### src/rtl/signed_seq_divider.sv
// rtl/signed_seq_divider.sv - restoring radix-2 sequential divider, signed or unsigned operands
// Define DIVZERO_FAST_EN to short-cut divide-by-zero (IDLE->FIX, dbz flag); default runs it full length.
module signed_seq_divider #(
   parameter int WIDTH       = 16,
   parameter int SIGNED_MODE = 1
) (
   input  logic             clk,
   input  logic             rst,
   input  logic             start,
   input  logic [WIDTH-1:0] dividend,
   input  logic [WIDTH-1:0] divisor,
   output logic             busy,
   output logic             done,
   output logic [WIDTH-1:0] quotient,
   output logic [WIDTH-1:0] remainder,
   output logic             dbz
);
   localparam int CW = $clog2(WIDTH + 1);

   typedef enum logic [1:0] {IDLE, CALC, FIX} state_t;

   state_t           state;
   logic [CW-1:0]    cnt;
   logic [WIDTH:0]   rem;
   logic [WIDTH:0]   b_mag;
   logic [WIDTH-1:0] q_sh;
   logic             a_neg;
   logic             b_neg;

   logic             a_neg_in;
   logic             b_neg_in;
   logic [WIDTH-1:0] a_mag_in;
   logic [WIDTH:0]   b_mag_in;
   logic [WIDTH+1:0] trial;
   logic [WIDTH+1:0] diff;
   logic             ge;
   logic [WIDTH-1:0] quo_fix;
   logic [WIDTH-1:0] rem_fix;

`ifdef DIVZERO_FAST_EN
   logic             zero;
`endif

   always_comb begin
      a_neg_in = (SIGNED_MODE != 0) && dividend[WIDTH-1];
      b_neg_in = (SIGNED_MODE != 0) && divisor[WIDTH-1];
      // the most-negative dividend magnitude still fits WIDTH bits as unsigned
      a_mag_in = a_neg_in ? -dividend : dividend;
      b_mag_in = b_neg_in ? -{1'b1, divisor} : {1'b0, divisor};
      trial    = {rem, q_sh[WIDTH-1]};
      diff     = trial - {1'b0, b_mag};
      ge       = ~diff[WIDTH+1];
      rem_fix  = a_neg ? -rem[WIDTH-1:0] : rem[WIDTH-1:0];
      quo_fix  = (a_neg ^ b_neg) ? -q_sh : q_sh;
`ifdef DIVZERO_FAST_EN
      if (zero) begin
         quo_fix = '1;
      end
`endif
   end

   always_ff @(posedge clk) begin
      if (rst) begin
         state     <= IDLE;
         busy      <= 1'b0;
         done      <= 1'b0;
         quotient  <= '0;
         remainder <= '0;
         cnt       <= '0;
         rem       <= '0;
         b_mag     <= '0;
         q_sh      <= '0;
         a_neg     <= 1'b0;
         b_neg     <= 1'b0;
`ifdef DIVZERO_FAST_EN
         dbz       <= 1'b0;
         zero      <= 1'b0;
`endif
      end else begin
         done <= 1'b0;
         case (state)
            IDLE: begin
               if (start) begin
                  a_neg <= a_neg_in;
                  b_neg <= b_neg_in;
                  b_mag <= b_mag_in;
                  q_sh  <= a_mag_in;
                  rem   <= '0;
                  cnt   <= '0;
                  busy  <= 1'b1;
`ifdef DIVZERO_FAST_EN
                  if (divisor == '0) begin
                     rem   <= {1'b0, a_mag_in};
                     q_sh  <= '1;
                     zero  <= 1'b1;
                     state <= FIX;
                  end else begin
                     zero  <= 1'b0;
                     state <= CALC;
                  end
`else
                  state <= CALC;
`endif
               end
            end
            CALC: begin
               rem  <= ge ? diff[WIDTH:0] : trial[WIDTH:0];
               q_sh <= {q_sh[WIDTH-2:0], ge};
               cnt  <= cnt + CW'(1);
               if (cnt == CW'(WIDTH - 1)) begin
                  state <= FIX;
               end
            end
            FIX: begin
               quotient  <= quo_fix;
               remainder <= rem_fix;
`ifdef DIVZERO_FAST_EN
               dbz       <= zero;
`endif
               done      <= 1'b1;
               busy      <= 1'b0;
               state     <= IDLE;
            end
            default: begin
               state <= IDLE;
               busy  <= 1'b0;
            end
         endcase
      end
   end

`ifndef DIVZERO_FAST_EN
   assign dbz = 1'b0;
`endif

endmodule
### config.mk
export PLATFORM = ihp-sg13g2
export DESIGN_NAME = signed_seq_divider
export DESIGN_NICKNAME = d
export VERILOG_FILES = /design/src/rtl/signed_seq_divider.sv
export SDC_FILE = /design/constraint.sdc
export NUM_CORES = 1
export LEC_CHECK = 0
export BUFFER_PORTS_ARGS = -buffer_cell sg13g2_buf_2
export CORE_UTILIZATION = 35
export DETAILED_ROUTE_END_ITERATION = 7
export SLEW_MARGIN = 20
export SYNTH_ARGS = -nofsm -noshare
export SYNTH_HDL_FRONTEND = slang
export SYNTH_SLANG_ARGS = --single-unit
### constraint.sdc
create_clock -name clk -period 4.7 [get_ports clk]
set_clock_uncertainty 0.1 [all_clocks]
set_input_delay 0.94 -clock clk [delete_from_list [all_inputs] [get_ports clk]]
set_output_delay 0.94 -clock clk [all_outputs]
set_load 0.01 [all_outputs]
# Word-level counts from Yosys, hierarchy flattened
# Cells that the tools add are included.
# W data, S select, Z words.
[word_totals]
ff_bits = 93
latchBits = 0
ram_bits = 0
mem_bits_ro = 0
input_bits = 35
mem_count = 0
[classes]
addsub = 6
multipliers = 0
div = 0
order_cmp = 0
eq_ne = 5
shifts = 0
n_mux = 17
n_bitwise = 3
reduce_logical = 6
[ops]
columns = ["operator", "count"]
rows = [
  ["$mux W16", 4],
  ["$mux W17", 3],
  ["$neg A16 Y16", 3],
  ["$pmux W17 S2", 1],
  ["$pmux W16 S2", 1],
  ["$sub A18 B17 Y18", 1],
  ["$neg A17 Y17", 1],
  ["$pmux W5 S2", 1],
  ["$reduce_and A2 Y1", 4],
  ["$add A5 B1 Y5 const B", 1],
  ["$eq A5 B4 Y1 const B", 1],
  ["$mux W5", 1],
  ["$mux W2", 2],
  ["$ne A2 B2 Y1 const B", 2],
  ["$pmux W2 S2", 1],
  ["$eq A2 B1 Y1 const B", 1],
  ["$eq A2 B2 Y1 const B", 1],
  ["$logic_not A2 Y1", 1],
  ["$mux W1", 2],
  ["$not A1 Y1", 2],
  ["$pmux W1 S2", 1],
  ["$reduce_bool A2 Y1", 1],
  ["$xor A1 B1 Y1", 1],
]

# Logic depth before layout (Yosys ltp)
# Gate-level depths: netlist (run 1).
[depth]
word_depth = 4
ltp_mapped = 14

# Least setup slack after synthesis (run 1)
# Ideal clock, no wire load.
[synth_path]
kind = "input to register"
from = "in dividend[1]"
to = "reg q_sh[14]"
arrival_time_ps = 2210
required_time_ps = 4478
slack_ps = 2268
cell_stages = 11
n_path_buf = 1
cell_sequence = "or4_1 -> buf_1 -> nor4_1 -> nand3b_1 -> nor3_1 -> nor2b_1 -> nor2_1 -> xnor2_1 -> a221oi_1 -> a21oi_1 -> nor2_1"
[synth_via]
elab_chain_cells = 4
[synth_lines]
columns = ["item", "line", "rtl"]
rows = [
  ["start: declaration", "10", "input logic [WIDTH-1:0] dividend,"],
  ["$neg A16 Y16", "48", "a_mag_in = a_neg_in ? -dividend : dividend;"],
  ["$mux W16", "48", ""],
  ["$mux W16", "83", "if (start) begin"],
  ["$pmux W16 S2", "81", "case (state)"],
  ["end signal: assignment", "87", "q_sh <= a_mag_in;"],
  ["end signal: assignment", "108", "q_sh <= {q_sh[WIDTH-2:0], ge};"],
  ["end: declaration", "26", "logic [WIDTH-1:0] q_sh;"],
]
# Every way passes these cells. The select of a mux whose other input is x is not followed.
# A chain may end at the register's enable or synchronous reset.

# Final worst setup path (run 1)
[layout_path]
from = "reg b_mag[1]"
to = "reg rem[9]"
[layout_via]
elab_chain_cells = 3
[layout_lines]
columns = ["item", "line", "rtl"]
rows = [
  ["start: declaration", "25", "logic [WIDTH:0] b_mag;"],
  ["start signal: assignment", "86", "b_mag <= b_mag_in;"],
  ["$sub A18 B17 Y18", "51", "diff = trial - {1'b0, b_mag};"],
  ["$mux W17", "107", "rem <= ge ? diff[WIDTH:0] : trial[WIDTH:0];"],
  ["$pmux W17 S2", "81", ""],
  ["end signal: assignment", "107", ""],
  ["end: declaration", "24", "logic [WIDTH:0] rem;"],
]
# Every way passes these cells.

==> key figures, run 1 <==
Status
  • Status: complete, but fails checks
  • Failing checks: fanout limit

Clock tree
  • CTS tree: done
  • Num CTS Buffers: 17
  • Setup repair bufs after CTS: 0
  • CTS sink count: 92
  • Worst-path clk slew: 0.03 ns
  • H-tree depth: 4
  • Later-pin clock latency in the skew report: 0.31 ns
  • Cells resized by post-CTS repair: 0
  • Maximum clock path buffer count: 2
  • # hold bufs at CTS: 0
  • Clock root cell: buf_8

STA
  • Pins Over Slew Limit: 0
  • Final clock period utilization by the worst path: 62.38%
  • Worst slew pin tran: 0.3590 ns
  • Final Setup Violations: 0
  • Unrepaired setup endpoints after global routing: no
  • Relative slew slack: 85.68%
  • Max-fanout violation count: 1
  • Setup TNS: 0 ns
  • Fmax: 0.3411 GHz
  • Minimum clock period: 2.932 ns
  • Fin Hold WS: 0.1961 ns
  • Count of final hold-check violations: 0

Logic synthesis
  • Main flop type after synthesis: dfrbpq_1
  • Synth top area share: 34.98%
  • Mapped Cells: 917
  • Synth Area per Inst: 14.05 sq um
  • Top cells by area, synth: dfrbpq_1, nor2_1, xnor2_1
  • Synth Register Bits: 92
  • Yosys top cell by area: dfrbpq_1
  • Ys Warns: 1
  • Register area share after synthesis: 34.98%
  • Post-Syn Area: 12,880 sq um
  • Yosys cell types: 42

Layout
  • Final Instance Area: 14,290 sq um
  • Nets: 1,128
  • Area delta synth->final: 10.90%
  • Post-Layout Cell Count: 1,095
  • N_diodes: 0
  • Layout cell share with drive strength beyond 1: 9.315%

Setup path
  • Largest delay share family, worst path: compound AO/OA/AOI/OAI gates
  • Critical path depth in cells: 14
  • Most common cell on crit path: buf_1
  • CP Max Fanout: 8
  • CP Capture Point: rem[9]
  • Startpoint class of the critical path: register
  • WS Path Type: reg2reg
  • Worst setup EP type: register
  • Critical Path, Cell by Cell: inv_4 -> a221oi_1 -> a221oi_1 -> o21ai_1 -> o21ai_1 -> o21ai_1 -> a22oi_1 -> nor4_2 -> buf_1 -> buf_1 -> buf_1 -> buf_1 -> mux2_1 -> nand4_1
  • Worst r2r src: b_mag[1]
  • Max stage delay cell, worst path: nor4_2
  • Crit path from: b_mag[1]
  • R2R cell count: 14
  • Worst R2R Setup Slack: 1.77 ns
  • Reg2reg end: rem[9]
  • Crit path DAT: 3.00 ns
  • Worst path bufs/invs: 5
  • Req. time, crit path: 4.76 ns
  • CP peak stage delay: 0.27 ns

Routing
  • Initial drt markers: 338
  • DRT Metal2 WL: 13,050 um
  • Wirelength, routed: 25,050 um
  • Post-route ant nets: 0
  • Wire per inst: 22.87 um
  • Via count: 6,365
  • DRT Pass-1 Iters: 5
  • Remaining DRCs: 0
  • Metal3 routed WL: 11,130 um
  • Metal4 WL: 868 um
  • Vias per cell: 5.813

Floorplanning
  • Core area: 36,200 sq um
  • Initial Utilization: 35.59%
  • Tapcell count: 0
  • # IOs: 70
  • Row count: 50
  • Die Y-Extent: 226.9 um
  • Die ar.: 51,470 sq um
  • Die X: 226.9 um

Placed design
  • HPWL reported at the end of detailed placement: 20,500 um
  • Placed cells: 1,074
  • GPL Wtd Cong: 0.5068
  • Port Buffer Count: 68
  • Post-place instance area: 13,520 sq um

Global routing
  • Largest net degree at the start of global routing: 17
  • First-pass GRT wire length: 40,340 um
  • Initial antenna violation count: 0
  • Grt ovf: 0
  • Vias in the first global route: 6,572
  • GRT Overall Usage: 6.636%

Pwr
  • Seq pwr share: 48.8%
  • Internal: 1.807 mW
  • Max VDD drop: 0.004985 V
  • Final Power: 2.334 mW
  • NetSw: 0.5255 mW
  • Clock power share: 32.6%
  • Sw Share: 22.52%
  • Leakage: 1423 nW
  • Combinational Power Share: 18.6%
  • Pwr dens: 163.3 nW/um^2

Run
  • Max-Cap Viols: 0

Min path
  • Worst hold path type: reg2reg
-- stage by stage --
step	utilization (%)	worst slack [ns]
after floorplan	-	2.268
after global placement	37.34	1.948
after detailed placement	37.34	1.819
after CTS	39.47	1.804
after global routing	39.47	1.528
final	39.47	1.768
-- worst min path at each step --
stage                       from           end  cells after the start
finish               quotient[9]   quotient[9]                      2
CTS                 quotient[11]  quotient[11]                      2
floorplan                 cnt[4]      state[1]                      1
detailed placement  quotient[11]  quotient[11]                      2
global route         quotient[9]   quotient[9]                      2
global placement    quotient[12]  quotient[12]                      2
-- power groups by stage --
stage / Clock (mW) / Sequential (mW) / Combinational, mW
2_1_floorplan: 0 / 1.13 / 0.423
3_3_place_gp: 0 / 1.15 / 0.428
3_5_place_dp: 0 / 1.15 / 0.431
4_1_cts: 0.775 / 1.14 / 0.432
5_1_grt: 0.809 / 1.14 / 0.484
6_report: 0.760 / 1.14 / 0.434
-- cell usage after synthesis (all sizes together), types with 13 or more instances --
| cell type | number |
|---|---|
| a21o | 13 |
| a21oi | 65 |
| a22oi | 22 |
| and2 | 17 |
| buf | 86 |
| dfrbpq | 92 |
| inv | 28 |
| mux2 | 17 |
| nand2 | 72 |
| nand2b | 40 |
| nand3 | 47 |
| nand4 | 16 |
| nor2 | 134 |
| nor2b | 28 |
| nor3 | 68 |
| nor4 | 29 |
| o21ai | 42 |
| xnor2 | 59 |
| xor2 | 15 |
-- area by class of cell --
class	instances	area (sq um)
clock buffer	17	749.3
clock inverter	4	21.77
fill	2335	21910
inverter	28	161.5
multi-input combinational	708	6940
sequential	92	4507
tie	93	675.0
timing repair buffer	153	1234
-- cell families (layout without fill, tap and decap cells) --
kind of cell | after synthesis | after routing | synth area share (%)
AOI/OAI and AO/OA | 149 | 149 | 11.54
muxes | 17 | 17 | 2.422
and+or+nand+nor | 468 | 468 | 31.56
xor gates and xnor gates | 74 | 74 | 8.337
DFF | 92 | 92 | 34.98
other | 2 | 93 | 0.1127
buffers and inverters | 115 | 202 | 11.04
-- metal layers --
layer	up-vias	share of wire [%]	track usage, %
Metal5	-	0	0
Metal4	0	3.5	0.2889
Metal3	140	44	10.73
Metal2	2787	52	16.08
Metal1	3438	-	-
-- registers in the layout, summed over array words and instances (netlist names), 2 cells and up --
signal,count
remainder,16
rem,17
b_mag,16
q_sh,16
quotient,16
cnt,5
state,2
-- worst reg2reg max path, stage delays in order (launching register included) --
cell and delay [ns]:
dfrbpq_1 0.26, inv_4 0.05, a221oi_1 0.13, a221oi_1 0.20, o21ai_1 0.16, o21ai_1 0.17
o21ai_1 0.19, a22oi_1 0.23, nor4_2 0.27, buf_1 0.22, buf_1 0.21, buf_1 0.18
buf_1 0.18, mux2_1 0.14, nand4_1 0.11
-- layout by cell type, fill, tap and decap left out, drive strengths merged --
master  count
or4         5
xor2       15
a22oi      22
nor3       68
nor4       29
inv        32
or3         3
xnor2      59
mux2       17
o21ai      42
buf       170
tiehi      92
or2         4
and4        1
nor2      134
a21o       13
nand4      16
nand3b      2
and2       17
dfrbpq     92
a21oi      65
nand2      72
tielo       1
nor2b      28
a221oi      7
and3        2
nand2b     40
nand3      47
(Power assumes the default switching activity.)
==> run 2: changes to the inputs <==
clock period = 2.6 ns   (was 4.7 ns; I/O delays follow)
==> key figures, run 2 (synthesis results as in run 1) <==
Setup path
  • CP peak stage delay: 0.39 ns
  • WS Path Type: reg2reg
  • Most common cell on crit path: o21ai_1
  • Crit path DAT: 2.46 ns
  • R2R cell count: 12
  • Max stage delay cell, worst path: nor4_2
  • Worst R2R Setup Slack: 0.21 ns
  • Largest delay share family, worst path: compound AO/OA/AOI/OAI gates
  • Startpoint class of the critical path: register
  • Req. time, crit path: 2.66 ns
  • Critical Path, Cell by Cell: inv_1 -> a221oi_1 -> a221oi_1 -> o21ai_1 -> o21ai_1 -> o21ai_1 -> a22oi_1 -> nor4_2 -> buf_2 -> buf_1 -> nand2b_1 -> nand4_1
  • Worst setup EP type: register
  • Worst r2r src: b_mag[2]
  • CP Max Fanout: 8
  • Reg2reg end: rem[1]
  • Worst path bufs/invs: 3

Clock tree
  • Worst-path clk slew: 0.03 ns
  • Later-pin clock latency in the skew report: 0.31 ns
  • CTS sink count: 92
  • Maximum clock path buffer count: 2
  • Num CTS Buffers: 17
  • # hold bufs at CTS: 0
  • H-tree depth: 4
  • Setup repair bufs after CTS: 0
  • Clock root cell: buf_8
  • Cells resized by post-CTS repair: 0
  • CTS tree: done

STA
  • Max-fanout violation count: 1
  • Setup TNS: 0 ns
  • Final Setup Violations: 0
  • Relative slew slack: 82.44%
  • Pins Over Slew Limit: 0
  • Minimum clock period: 2.392 ns
  • Final clock period utilization by the worst path: 92.00%
  • Worst slew pin tran: 0.4403 ns
  • Count of final hold-check violations: 0
  • Unrepaired setup endpoints after global routing: no
  • Fmax: 0.4181 GHz
  • Setup ws final: 0.2081 ns

Global routing
  • Largest net degree at the start of global routing: 17
  • Grt Metal3 use: 10.85%
  • Initial antenna violation count: 0
  • Grt ovf: 0
  • Global Route Metal4 Usage: 0.1954%
  • First-pass GRT wire length: 40,620 um
  • Vias in the first global route: 6,646
  • GRT Metal2 Usage: 16.19%
  • Top Usage Layer GRT: Metal2
  • GRT Overall Usage: 6.672%

Run
  • Max-Cap Viols: 0

Placed design
  • Post-place instance area: 13,670 sq um
  • HPWL reported at the end of detailed placement: 20,430 um
  • Dpl ws: 0.2631 ns
  • GPL Wtd Cong: 0.5131
  • Port Buffer Count: 68

Pwr
  • Final Power: 4.269 mW
  • Leakage: 1422 nW
  • Pwr dens: 295.6 nW/um^2
  • Max VDD drop: 0.004401 V

Floorplanning
  • Die X: 226.9 um
  • Initial Utilization: 35.59%
  • Die Y-Extent: 226.9 um
  • Row count: 50
  • Die ar.: 51,470 sq um
  • Core area: 36,200 sq um
  • Tapcell count: 0
  • # IOs: 70

Layout
  • Final core occ: 39.89%
  • Max FFs per register: 17
  • N_diodes: 0
  • Largest Register: rem
  • Layout cell share with drive strength beyond 1: 9.838%
  • Fill count: 2,304
  • Final Instance Area: 14,440 sq um
  • Area delta synth->final: 12.07%
  • Nets: 1,141
  • Commonest cells after routing, fill and taps aside: nor2_1, dfrbpq_1, tiehi
  • Commonest non-fill, non-tap cell in the layout: nor2_1

Routing
  • Wire per inst: 22.65 um
  • Via count: 6,457
  • Vias per cell: 5.828
  • Remaining DRCs: 0
  • Post-route ant nets: 0
  • Initial drt markers: 359
  • DRT Pass-1 Iters: 4
  • Wirelength, routed: 25,090 um

Status
  • Status: complete, but fails checks
  • Failing checks: fanout limit

Min path
  • Hold EP: quotient[10]
  • Worst Hold Depth: 2
  • Hold Crit Start: quotient[10]
  • Worst hold path type: reg2reg
## run 2: cell types whose count changed in the layout (fill, tap and decap cells not counted), sizes merged
cell	change
buf	+13
## run 2: how the worst max path moves through the flow
stage | from | end | slack (ns) | cells after the start
global placement | dividend[0] | q_sh[14] | 0.33 | 11
detailed placement | b_mag[2] | rem[1] | 0.26 | 12
CTS | b_mag[2] | rem[1] | 0.24 | 12
global route | b_mag[2] | rem[1] | 0.004 | 12
finish | b_mag[2] | rem[1] | 0.21 | 12
floorplan | dividend[1] | q_sh[14] | 0.59 | 11
## run 2: per-stage QoR
step | std cells | hold WS (ns)
2_1_floorplan | 1008 | 0.1800
3_3_place_gp | 1087 | 0.1854
3_5_place_dp | 1087 | 0.1885
4_1_cts | 1108 | 0.1967
5_1_grt | 1108 | 0.2099
6_report | 1108 | 0.1935
## run 2: area by class of cell
cell class,count,area [sq um],area share [%]
Clock buffer,17,749.3,5.190
Clock inverter,4,21.77,0.1508
Timing Repair Buffer,166,1384,9.588
Tie cell,93,675.0,4.675
Multi-Input combinational cell,708,6940,48.06
Sequential cell,92,4507,31.21
Inverter,28,161.5,1.118
## run 2: routing by layer
metal,wire length [um],up-vias
Metal2,13010,2882
Metal4,813,0
Metal5,0,-
Metal1,-,3465
Metal3,11270,110
## run 2: worst reg2reg max path, stage delays in order (launching register included)
cell	delay (ns)
dfrbpq_1	0.23
inv_1	0.06
a221oi_1	0.16
a221oi_1	0.19
o21ai_1	0.15
o21ai_1	0.11
o21ai_1	0.15
a22oi_1	0.21
nor4_2	0.39
buf_2	0.24
buf_1	0.10
nand2b_1	0.07
nand4_1	0.09
## run 2: where the power goes
| part | switching (mW) | internal, mW |
|---|---|---|
| Clock | 0.452 | 0.926 |
| Sequential | 0.0549 | 2.00 |
| Combinational | 0.455 | 0.379 |
| Total | 0.962 | 3.31 |
==> run 3: changes to the inputs <==
CTS_CLUSTER_DIAMETER = 60   (was default)
SETUP_SLACK_MARGIN = 0.15   (was default)
clock period = 2.64 ns   (was 2.6 ns; I/O delays follow)
==> key figures, run 3 (synthesis results as in run 1) <==
Placed design
  • HPWL reported at the end of detailed placement: 19,900 um
  • Dpl ws: 0.2011 ns
  • Port Buffer Count: 68
  • GPL Wtd Cong: 0.5011

Setup path
  • Req. time, crit path: 2.72 ns
  • CP Max Fanout: 8
  • Worst R2R Setup Slack: 0.39 ns
  • WS Path Type: reg2reg
  • Crit path DAT: 2.33 ns
  • Worst setup EP type: register
  • Startpoint class of the critical path: register

Global routing
  • Largest net degree at the start of global routing: 17
  • Grt ovf: 0
  • Initial antenna violation count: 0
  • Vias in the first global route: 6,538
  • GRT Overall Usage: 6.531%
  • First-pass GRT wire length: 39,720 um

Pwr
  • Clock power share: 32.4%
  • Max VDD drop: 0.005245 V
  • NetSw: 0.9285 mW
  • Final Power: 4.173 mW
  • Seq pwr share: 48.5%
  • Sw Share: 22.25%
  • Internal: 3.243 mW
  • Leakage: 1411 nW
  • Pwr dens: 289.1 nW/um^2
  • Combinational Power Share: 19.1%

Layout
  • Area of the multi-input gates: 6940 sq um
  • Largest Register: rem
  • Nets: 1,147
  • Layout cell share with drive strength beyond 1: 9.605%
  • Register area: 4507 sq um
  • Commonest non-fill, non-tap cell in the layout: nor2_1
  • Max FFs per register: 17
  • N_diodes: 0
  • Fill count: 2,363
  • Area delta synth->final: 12.04%
  • Commonest cells after routing, fill and taps aside: nor2_1, buf_1, dfrbpq_1, tiehi, buf_2

Routing
  • DRT Pass-1 Iters: 4
  • Via count: 6,368
  • Wire per inst: 22.10 um
  • Wirelength, routed: 24,620 um
  • Initial drt markers: 242
  • Post-route ant nets: 0
  • Vias per cell: 5.716
  • Remaining DRCs: 0

STA
  • Relative slew slack: 86.36%
  • Max-fanout violation count: 1
  • Count of final hold-check violations: 0
  • Worst slew pin tran: 0.3420 ns
  • Setup ws final: 0.3877 ns
  • Fin Hold WS: 0.1948 ns
  • Setup TNS: 0 ns
  • Unrepaired setup endpoints after global routing: no
  • Minimum clock period: 2.252 ns
  • Final clock period utilization by the worst path: 85.31%
  • Fmax: 0.4440 GHz
  • Pins Over Slew Limit: 0
  • Final Setup Violations: 0

Status
  • Failing checks: fanout limit
  • Status: complete, but fails checks

Floorplanning
  • Initial Utilization: 35.59%
  • Die Y-Extent: 226.9 um
  • Die ar.: 51,470 sq um
  • # IOs: 70
  • Core area: 36,200 sq um
  • Die X: 226.9 um
  • Row count: 50
  • Tapcell count: 0

Clock tree
  • Num CTS Buffers: 17
  • H-tree depth: 4
  • CTS tree: done
  • Clock root cell: buf_8
  • CTS sink count: 92
  • Later-pin clock latency in the skew report: 0.31 ns
  • Maximum clock path buffer count: 2
  • Worst-path clk slew: 0.03 ns

Run
  • Max-Cap Viols: 0

Min path
  • Worst hold path type: reg2reg
[run 3: cell count changes in the layout (fill, tap and decap cells not counted)]
cell	delta
buf_2	+1
buf_8	-3
buf_1	+8
[run 3: power by group through the flow]
stage                     clock network (mW)  logic, mW  registers [mW]
after detailed placement                   0      0.773            2.04
after global routing                    1.43      0.891            2.03
final                                   1.35      0.798            2.02
after global placement                     0      0.763            2.04
after CTS                               1.38      0.776            2.03
after floorplan                            0      0.753            2.02
[run 3: metal layers]
metal   vias up  wire [um]  track usage [%]
Metal2     2775      12970            15.94
Metal4        0        747          0.04248
Metal3      117      10900            10.66
Metal5        -          0                0
Metal1     3476          -                -
[run 3: timing repair]
item	CTS	global route
gates resized for setup	0	2
hold buffers	0	0
setup buffers	0	10
endpoints found under the hold margin	0	0
setup endpoints to repair	0	11
[run 3: metrics by stage]
stage | utilization, % | instances | instance area, sq um
after floorplan | - | 1008 | 13540
after global placement | 37.54 | 1083 | 13590
after detailed placement | 37.54 | 1083 | 13590
after CTS | 39.67 | 1104 | 14360
after global routing | 39.88 | 1114 | 14440
final | 39.88 | 1114 | 14440
[run 3: final timing paths]
path / depth (start not counted) / end / startpoint
max reg2reg: 12 / rem[12] / b_mag[6]
min reg2reg: 2 / quotient[12] / quotient[12]
max: 12 / rem[12] / b_mag[6]
min: 2 / quotient[12] / quotient[12]
[run 3: final cells by class]
type | count | area share, %
clock inverter | 4 | 0.1508
sequential | 92 | 31.22
timing repair buffer | 172 | 9.565
inverter | 28 | 1.119
multi-input combinational | 708 | 48.08
tie | 93 | 4.676
clock buffer | 17 | 5.191
[run 3: critical path, stage by stage, from the launching register on]
cell      delay, ns
dfrbpq_1       0.22
nor2b_2        0.12
or4_1          0.21
a221oi_1       0.19
nor3_2         0.10
o21ai_1        0.18
o21ai_1        0.19
a22oi_1        0.18
nor4_2         0.08
buf_2          0.14
buf_1          0.15
mux2_1         0.16
nand4_1        0.10
